==> src/rtl/calc2_multiport_core_if.sv <==
// Requester/response bundle for calc2_multiport_core. Every vector is MSB-first
// ([0:N-1]) and port p owns the lowest-indexed slice belonging to it.
interface calc2_multiport_core_if #(
  parameter int NPORTS = 4,
  parameter int WIDTH  = 32,
  parameter int TAGW   = 2
);
  logic [0:NPORTS*4-1]     req_cmd_in;
  logic [0:NPORTS*WIDTH-1] req_data_in;
  logic [0:NPORTS*TAGW-1]  req_tag_in;
  logic [0:NPORTS-1]       req_ready;
  logic [0:NPORTS*2-1]     out_resp;
  logic [0:NPORTS*WIDTH-1] out_data;
  logic [0:NPORTS*TAGW-1]  out_tag;

  modport master (
    output req_cmd_in, req_data_in, req_tag_in,
    input  req_ready, out_resp, out_data, out_tag
  );

  modport slave (
    input  req_cmd_in, req_data_in, req_tag_in,
    output req_ready, out_resp, out_data, out_tag
  );
endinterface

==> src/rtl/calc2_multiport_core.sv <==
// NPORTS requesters feed per-port command FIFOs; a shared add unit and a shared
// shift unit drain them round-robin and return results to the issuing port.
module calc2_multiport_core #(
  parameter int NPORTS = 4,
  parameter int WIDTH  = 32,
  parameter int DEPTH  = 4,
  parameter int TAGW   = 2
) (
  input  logic                  c_clk,
  input  logic                  reset,
  calc2_multiport_core_if.slave bus
);
  localparam int PW  = $clog2(NPORTS);
  localparam int PW1 = PW + 1;
  localparam int AW  = $clog2(DEPTH);
  localparam int CW  = $clog2(DEPTH + 1);
  localparam int SHW = $clog2(WIDTH);

  localparam logic [3:0] CMD_NOP = 4'b0000;
  localparam logic [3:0] CMD_ADD = 4'b0001;
  localparam logic [3:0] CMD_SUB = 4'b0010;
  localparam logic [3:0] CMD_SHL = 4'b0101;
  localparam logic [3:0] CMD_SHR = 4'b0110;

  localparam logic [1:0] RESP_NONE = 2'b00;
  localparam logic [1:0] RESP_OK   = 2'b01;
  localparam logic [1:0] RESP_ERR  = 2'b10;

  typedef enum logic {ST_IDLE, ST_OP2} cap_state_t;

  typedef struct packed {
    logic [3:0]       cmd;
    logic [TAGW-1:0]  tag;
    logic [WIDTH-1:0] op1;
    logic [WIDTH-1:0] op2;
  } entry_t;

  // Returns {found, index}: first requester at or after ptr, wrapping.
  function automatic logic [PW:0] rr_pick(input logic [NPORTS-1:0] req,
                                          input logic [PW-1:0]     ptr);
    logic [PW:0]   pick;
    logic [PW:0]   sum;
    logic [PW-1:0] sel;
    pick = '0;
    for (int i = NPORTS - 1; i >= 0; i--) begin
      sum = {1'b0, ptr} + PW1'(i);
      if (sum >= PW1'(NPORTS)) sum = sum - PW1'(NPORTS);
      sel = sum[PW-1:0];
      if (req[sel]) pick = {1'b1, sel};
    end
    return pick;
  endfunction

  // FIFO heads as seen by the arbiters
  logic   [NPORTS-1:0] head_valid;
  logic   [NPORTS-1:0] head_is_shift;
  entry_t [NPORTS-1:0] head_entry;

  logic [NPORTS-1:0] add_gnt;
  logic [NPORTS-1:0] shf_gnt;
  logic              add_any;
  logic              shf_any;
  logic [PW-1:0]     add_sel;
  logic [PW-1:0]     shf_sel;

  logic [PW-1:0]     add_ptr_reg;
  logic [PW-1:0]     shf_ptr_reg;

  // Execution stage 1: operands captured in the grant cycle
  logic              add_vld_reg;
  logic [PW-1:0]     add_port_reg;
  entry_t            add_ent_reg;
  logic              shf_vld_reg;
  logic [PW-1:0]     shf_port_reg;
  logic [3:0]        shf_cmd_reg;
  logic [TAGW-1:0]   shf_tag_reg;
  logic [WIDTH-1:0]  shf_op1_reg;
  logic [SHW-1:0]    shf_amt_reg;

  // Execution stage 2 combinational results
  logic [1:0]        add_resp;
  logic [WIDTH-1:0]  add_data;
  logic [WIDTH:0]    add_sum;
  logic [WIDTH-1:0]  shf_data;

  always_comb begin
    {add_any, add_sel} = rr_pick(head_valid & ~head_is_shift, add_ptr_reg);
    {shf_any, shf_sel} = rr_pick(head_valid & head_is_shift, shf_ptr_reg);
  end

  always_ff @(posedge c_clk) begin
    if (reset) begin
      add_ptr_reg  <= '0;
      shf_ptr_reg  <= '0;
      add_vld_reg  <= 1'b0;
      add_port_reg <= '0;
      add_ent_reg  <= '0;
      shf_vld_reg  <= 1'b0;
      shf_port_reg <= '0;
      shf_cmd_reg  <= CMD_NOP;
      shf_tag_reg  <= '0;
      shf_op1_reg  <= '0;
      shf_amt_reg  <= '0;
    end else begin
      add_vld_reg <= add_any;
      shf_vld_reg <= shf_any;
      if (add_any) begin
        add_port_reg <= add_sel;
        add_ent_reg  <= head_entry[add_sel];
        add_ptr_reg  <= (add_sel == PW'(NPORTS - 1)) ? '0 : add_sel + 1'b1;
      end
      if (shf_any) begin
        shf_port_reg <= shf_sel;
        shf_cmd_reg  <= head_entry[shf_sel].cmd;
        shf_tag_reg  <= head_entry[shf_sel].tag;
        shf_op1_reg  <= head_entry[shf_sel].op1;
        shf_amt_reg  <= head_entry[shf_sel].op2[SHW-1:0];
        shf_ptr_reg  <= (shf_sel == PW'(NPORTS - 1)) ? '0 : shf_sel + 1'b1;
      end
    end
  end

  // Add unit also answers invalid commands with an error and echoed tag
  always_comb begin
    add_resp = RESP_ERR;
    add_data = '0;
    add_sum  = {1'b0, add_ent_reg.op1} + {1'b0, add_ent_reg.op2};
    case (add_ent_reg.cmd)
      CMD_ADD: begin
        if (!add_sum[WIDTH]) begin
          add_resp = RESP_OK;
          add_data = add_sum[WIDTH-1:0];
        end
      end
      CMD_SUB: begin
        if (add_ent_reg.op1 >= add_ent_reg.op2) begin
          add_resp = RESP_OK;
          add_data = add_ent_reg.op1 - add_ent_reg.op2;
        end
      end
      default: ;
    endcase
  end

  always_comb begin
    if (shf_cmd_reg == CMD_SHR) shf_data = shf_op1_reg >> shf_amt_reg;
    else                        shf_data = shf_op1_reg << shf_amt_reg;
  end

  generate
    for (genvar gi = 0; gi < NPORTS; gi++) begin : g_port
      cap_state_t       state_reg;
      logic [3:0]       cap_cmd_reg;
      logic [TAGW-1:0]  cap_tag_reg;
      logic [WIDTH-1:0] cap_op1_reg;

      entry_t           mem_reg [DEPTH];
      logic [AW-1:0]    wr_ptr_reg;
      logic [AW-1:0]    rd_ptr_reg;
      logic [CW-1:0]    count_reg;

      logic [1:0]       out_resp_reg;
      logic [WIDTH-1:0] out_data_reg;
      logic [TAGW-1:0]  out_tag_reg;

      logic [3:0]       cmd_in;
      logic [WIDTH-1:0] data_in;
      logic [TAGW-1:0]  tag_in;
      logic             ready;
      logic             push;
      logic             pop;
      logic             add_hit;
      logic             shf_hit;

      assign cmd_in  = bus.req_cmd_in[gi*4 +: 4];
      assign data_in = bus.req_data_in[gi*WIDTH +: WIDTH];
      assign tag_in  = bus.req_tag_in[gi*TAGW +: TAGW];

      assign ready = !reset && (state_reg == ST_IDLE) && (count_reg < CW'(DEPTH));
      assign push  = (state_reg == ST_OP2);
      assign pop   = add_gnt[gi] | shf_gnt[gi];

      assign head_valid[gi]    = (count_reg != '0);
      assign head_entry[gi]    = mem_reg[rd_ptr_reg];
      assign head_is_shift[gi] = (head_entry[gi].cmd == CMD_SHL) ||
                                 (head_entry[gi].cmd == CMD_SHR);

      assign add_gnt[gi] = add_any && (add_sel == PW'(gi));
      assign shf_gnt[gi] = shf_any && (shf_sel == PW'(gi));

      // Two-cycle capture: cmd/tag/op1 first, op2 on the following cycle
      always_ff @(posedge c_clk) begin
        if (reset) begin
          state_reg   <= ST_IDLE;
          cap_cmd_reg <= CMD_NOP;
          cap_tag_reg <= '0;
          cap_op1_reg <= '0;
        end else begin
          case (state_reg)
            ST_IDLE: begin
              if (ready && (cmd_in != CMD_NOP)) begin
                cap_cmd_reg <= cmd_in;
                cap_tag_reg <= tag_in;
                cap_op1_reg <= data_in;
                state_reg   <= ST_OP2;
              end
            end
            ST_OP2:  state_reg <= ST_IDLE;
            default: state_reg <= ST_IDLE;
          endcase
        end
      end

      always_ff @(posedge c_clk) begin
        if (push) mem_reg[wr_ptr_reg] <= {cap_cmd_reg, cap_tag_reg, cap_op1_reg, data_in};
      end

      always_ff @(posedge c_clk) begin
        if (reset) begin
          wr_ptr_reg <= '0;
          rd_ptr_reg <= '0;
          count_reg  <= '0;
        end else begin
          if (push) wr_ptr_reg <= (wr_ptr_reg == AW'(DEPTH - 1)) ? '0 : wr_ptr_reg + 1'b1;
          if (pop)  rd_ptr_reg <= (rd_ptr_reg == AW'(DEPTH - 1)) ? '0 : rd_ptr_reg + 1'b1;
          case ({push, pop})
            2'b10:   count_reg <= count_reg + 1'b1;
            2'b01:   count_reg <= count_reg - 1'b1;
            default: ;
          endcase
        end
      end

      // A port pops at most once per cycle, so at most one unit can hit it
      assign add_hit = add_vld_reg && (add_port_reg == PW'(gi));
      assign shf_hit = shf_vld_reg && (shf_port_reg == PW'(gi));

      always_ff @(posedge c_clk) begin
        if (reset) begin
          out_resp_reg <= RESP_NONE;
          out_data_reg <= '0;
          out_tag_reg  <= '0;
        end else if (add_hit) begin
          out_resp_reg <= add_resp;
          out_data_reg <= add_data;
          out_tag_reg  <= add_ent_reg.tag;
        end else if (shf_hit) begin
          out_resp_reg <= RESP_OK;
          out_data_reg <= shf_data;
          out_tag_reg  <= shf_tag_reg;
        end else begin
          out_resp_reg <= RESP_NONE;
          out_data_reg <= '0;
          out_tag_reg  <= '0;
        end
      end

      assign bus.req_ready[gi]                = ready;
      assign bus.out_resp[gi*2 +: 2]          = out_resp_reg;
      assign bus.out_data[gi*WIDTH +: WIDTH]  = out_data_reg;
      assign bus.out_tag[gi*TAGW +: TAGW]     = out_tag_reg;
    end
  endgenerate

endmodule
==> src/flat_wrapper.sv <==
// flat-port wrapper written by rule: the top's interface ports become plain ports
module calc2_multiport_core_flat 
#(
  parameter int NPORTS = 4,
  parameter int WIDTH  = 32,
  parameter int DEPTH  = 4,
  parameter int TAGW   = 2
)
  (c_clk, reset, bus_req_cmd_in, bus_req_data_in, bus_req_tag_in, bus_req_ready, bus_out_resp, bus_out_data, bus_out_tag);
  calc2_multiport_core_if #(.NPORTS(NPORTS), .WIDTH(WIDTH), .TAGW(TAGW)) bus_i ();
  input  logic c_clk;
  input  logic reset;
  input wire logic [$bits(bus_i.req_cmd_in)-1:0] bus_req_cmd_in;
  input wire logic [$bits(bus_i.req_data_in)-1:0] bus_req_data_in;
  input wire logic [$bits(bus_i.req_tag_in)-1:0] bus_req_tag_in;
  output wire logic [$bits(bus_i.req_ready)-1:0] bus_req_ready;
  output wire logic [$bits(bus_i.out_resp)-1:0] bus_out_resp;
  output wire logic [$bits(bus_i.out_data)-1:0] bus_out_data;
  output wire logic [$bits(bus_i.out_tag)-1:0] bus_out_tag;
  assign bus_i.req_cmd_in = bus_req_cmd_in;
  assign bus_i.req_data_in = bus_req_data_in;
  assign bus_i.req_tag_in = bus_req_tag_in;
  assign bus_req_ready = bus_i.req_ready;
  assign bus_out_resp = bus_i.out_resp;
  assign bus_out_data = bus_i.out_data;
  assign bus_out_tag = bus_i.out_tag;
  calc2_multiport_core #(.NPORTS(NPORTS), .WIDTH(WIDTH), .DEPTH(DEPTH), .TAGW(TAGW)) u_core (.c_clk(c_clk), .reset(reset), .bus(bus_i));
endmodule
==> config.mk <==
export PLATFORM = ihp-sg13g2
export DESIGN_NAME = calc2_multiport_core_flat
export DESIGN_NICKNAME = d
export VERILOG_FILES = /design/src/rtl/calc2_multiport_core_if.sv /design/src/rtl/calc2_multiport_core.sv /design/src/flat_wrapper.sv
export SDC_FILE = /design/constraint.sdc
export NUM_CORES = 2
export LEC_CHECK = 0
export BUFFER_PORTS_ARGS = -buffer_cell sg13g2_buf_2
export CORE_UTILIZATION = 45
export CTS_CLUSTER_SIZE = 5
export DETAILED_ROUTE_END_ITERATION = 7
export PLACE_DENSITY_LB_ADDON = 0.3
export REMOVE_ABC_BUFFERS = 1
export SLEW_MARGIN = 20
export SYNTH_ARGS = -nofsm -noshare
export SYNTH_HDL_FRONTEND = slang
export SYNTH_SLANG_ARGS = --single-unit
==> constraint.sdc <==
create_clock -name c_clk -period 2.9 [get_ports c_clk]
set_input_delay 0.58 -clock c_clk [delete_from_list [all_inputs] [get_ports c_clk]]
set_output_delay 0.58 -clock c_clk [all_outputs]
set_load 0.02 [all_outputs]
==> metrics.md <==
| Metric | Value |
|---|---|
| Sequential element share of the synthesized area | `53.9%` |
| Gr busiest metal | `Metal2` |
| Crit-path slowest cell | `a221oi_1` |
| Grt Metal3 use | `20.5%` |
| Run status | `finished with violations` |
| Clock latency on the worst-skew pair | `470 ps` |
| Failing checks | `max-fanout violations` |
| Largest family of logic cells by synthesized area | `multiplexers` |
| First-pass DRT Iterations | `5` |
| Mux cell area share after synthesis | `26.0%` |
| Drt total wl | `349000 µm` |
| Worst Skew | `32.6 ps` |
| Area of the core | `318000 µm²` |
| Flop-to-flop setup slack | `150 ps` |
| IO Pins | `302` |
| Compound-Gate Fraction of Synth Area | `5.98%` |
| Yosys top cell area share | `53.9%` |
| Crit end category | `flop` |
| Fin. Hold Viols | `0` |
| Mapped Cells | `6545` |
| Layout area overhead | `21.8%` |
| Post-synthesis simple-gate area fraction | `7.52%` |
| Most frequent cells in the layout | `dfrbpq_1, tiehi, mux2_1` |
| Via Count | `55174` |
| I/O Buffers | `301` |
| Chip height | `600 µm` |
| Max stage delay on crit path | `230 ps` |
| Num tapcells | `0` |
| CP max FO | `8` |
| Clock Tree Buf Depth | `4` |
| Number of global-route vias before repair | `57286` |
| Synth area leaders | `dfrbpq_1, mux2_1, mux4_1` |
| CTS tree | `built` |
| Critical-path cell list | `nand2b_2, o21ai_1, a221oi_1, o21ai_1, buf_2, a21o_2, a221oi_1, or3_1, a221oi_1, o21ai_1, a21o_2, buf_1, buf_1, nand2_2, a21oi_1, or3_1` |
| Worst VDD drop | `16.8 mV` |
| # DRC | `0` |
| DR iter-0 viols | `3257` |
| Placed cell area | `156000 µm²` |
| H-tree levels | `6` |
| Critical Path Source Type | `flop` |
| PD cells | `556 nW/µm²` |
| Die W | `600 µm` |
| Area of the multi-input gates | `58200 µm²` |
| Overflow left after global routing | `0` |
| GPL Wtd Cong | `0.532` |
| Final net count | `8786` |
| GRT Resource Usage Total | `12.2%` |
| Final Setup Violations | `0` |
| Setup TNS | `0 ps` |
| Global Route Metal4 Usage | `0.466%` |
| Min-delay worst type | `flop to flop` |
| Register cell area after layout | `77400 µm²` |
| Final instance area | `175000 µm²` |
| Mapped Avg Cell Area | `21.9 µm²` |
| Max reg flops | `1120` |
| Arr. time, crit path | `3090 ps` |
| Layout cell share with drive strength beyond 1 | `10.4%` |
| Pin count of the biggest net entering global routing | `17` |
| HPWL Detailed | `278000 µm` |
| P_leak | `10300 nW` |
| Area leader, netlist | `dfrbpq_1` |
| Initial Utilization | `45.1%` |
| Synthesized area | `144000 µm²` |
| Worst Max-Slew Pin Slew | `1200 ps` |
| Metal2 GRT Util | `28.0%` |
| Yosys Warn Count | `1` |
| Layout fillers | `15922` |
| Worst setup path class | `flop to flop` |
| Initial antenna violation count | `11` |
| Die area | `360000 µm²` |
| Unrepaired setup endpoints after global routing | `no` |
| Fin util | `55.0%` |
| FP Rows | `149` |
| Max-fanout violation count | `3` |
| Tmin final | `2750 ps` |
| Inserted Clock Buffers | `397` |
| Max frequency | `364 MHz` |
| Final period utilization | `94.7%` |
| Detail Route Antenna Nets | `0` |
| DR WL/cell | `40.3 µm` |
| Synth unique cells | `40` |
| R2R cell count | `16` |
| Clock sink count | `1579` |
| Worst hold stages | `1` |
| Synth Register Bits | `1579` |
| CTS root buffer | `buf_16` |
| Clock slew at reported path FFs | `20 ps` |
| First-pass GRT wire length | `492000 µm` |
| Post-DR vias/cell | `6.38` |
| CP required | `3240 ps` |
| Xor/xnor share of the synthesized area | `1.01%` |
| Max Transition Viols Final | `0` |
| Max-cap violations | `0` |
| Max-slew headroom | `52.0%` |
[where the power goes]
part / switching [mW] / total (mW) / internal [mW]
logic: 13.6 / 26.9 / 13.3
clock network: 8.23 / 28.3 / 20.1
registers: 2.92 / 42.1 / 39.2
[metal layers]
| metal | share of wire [%] | wire, µm |
|---|---|---|
| Metal5 | 0.66 | 2290 |
| Metal4 | 3.8 | 13400 |
| Metal3 | 46 | 161000 |
| Metal2 | 49 | 172000 |
[worst max-delay path: cells and delay by family, from the launching register on]
kind | cells | cell delay, ps
compound gates | 9 | 1380
buf+inv | 3 | 460
flops | 1 | 220
simple gates | 4 | 560
[metrics by stage]
stage	cells	power (mW)	hold slack [ps]	setup slack [ps]
2_1_floorplan	7205	60.4	260	-3240
3_3_place_gp	8217	68.1	269	0.825
3_5_place_dp	8217	68.6	272	-8.74
4_1_cts	8619	96.9	174	0.972
5_1_grt	8635	100	143	4.00
6_report	8649	97.2	283	154
[synthesized netlist by cell type, drive strengths merged]
master	count
a21o	41
a21oi	427
a221oi	52
a22oi	138
and2	48
and3	8
and4	5
buf	918
dfrbpq	1579
inv	88
mux2	1244
mux4	388
nand2	727
nand2b	79
nand3	69
nand3b	13
nand4	8
nor2	258
nor2b	49
nor3	41
nor4	7
o21ai	211
or2	29
or3	17
tiehi	1
xnor2	60
xor2	40
[worst paths after layout]
path | start | end
worst min register to register | u_core.shf_cmd_reg[3] | u_core.shf_cmd_reg[3]
worst min-delay path | u_core.shf_cmd_reg[3] | u_core.shf_cmd_reg[3]
worst max-delay path | u_core.add_ent_reg[32] | u_core.g_port[2].out_data_reg[4]
worst max register to register | u_core.add_ent_reg[32] | u_core.g_port[2].out_data_reg[4]
[repair_timing]
action,in CTS,in global routing
setup buffers,0,16
resized for setup,0,12
setup endpoints to repair,1,135
pin swaps,1,15
hold buffers,0,0
[kinds of logic after synthesis]
kind of cell | Yosys count
AO/OA/AOI/OAI | 869
multiplexers | 1632
other | 1
XOR/XNOR | 100
AND/OR/NAND/NOR | 1358
buffers and inverters | 1006
flip-flops | 1579
[cell type report]
cell class / count / area share (%)
diodes: 14 / 0.0436
inverters: 88 / 0.274
multi-input cells: 3959 / 33.3
clock buffers: 401 / 10.4
flip-flops and latches: 1579 / 44.2
repair buffers: 1028 / 5.17
tie cells: 1579 / 6.55
clock inverters: 1 / 0.00311
Power figures use the tool's default switching activity.
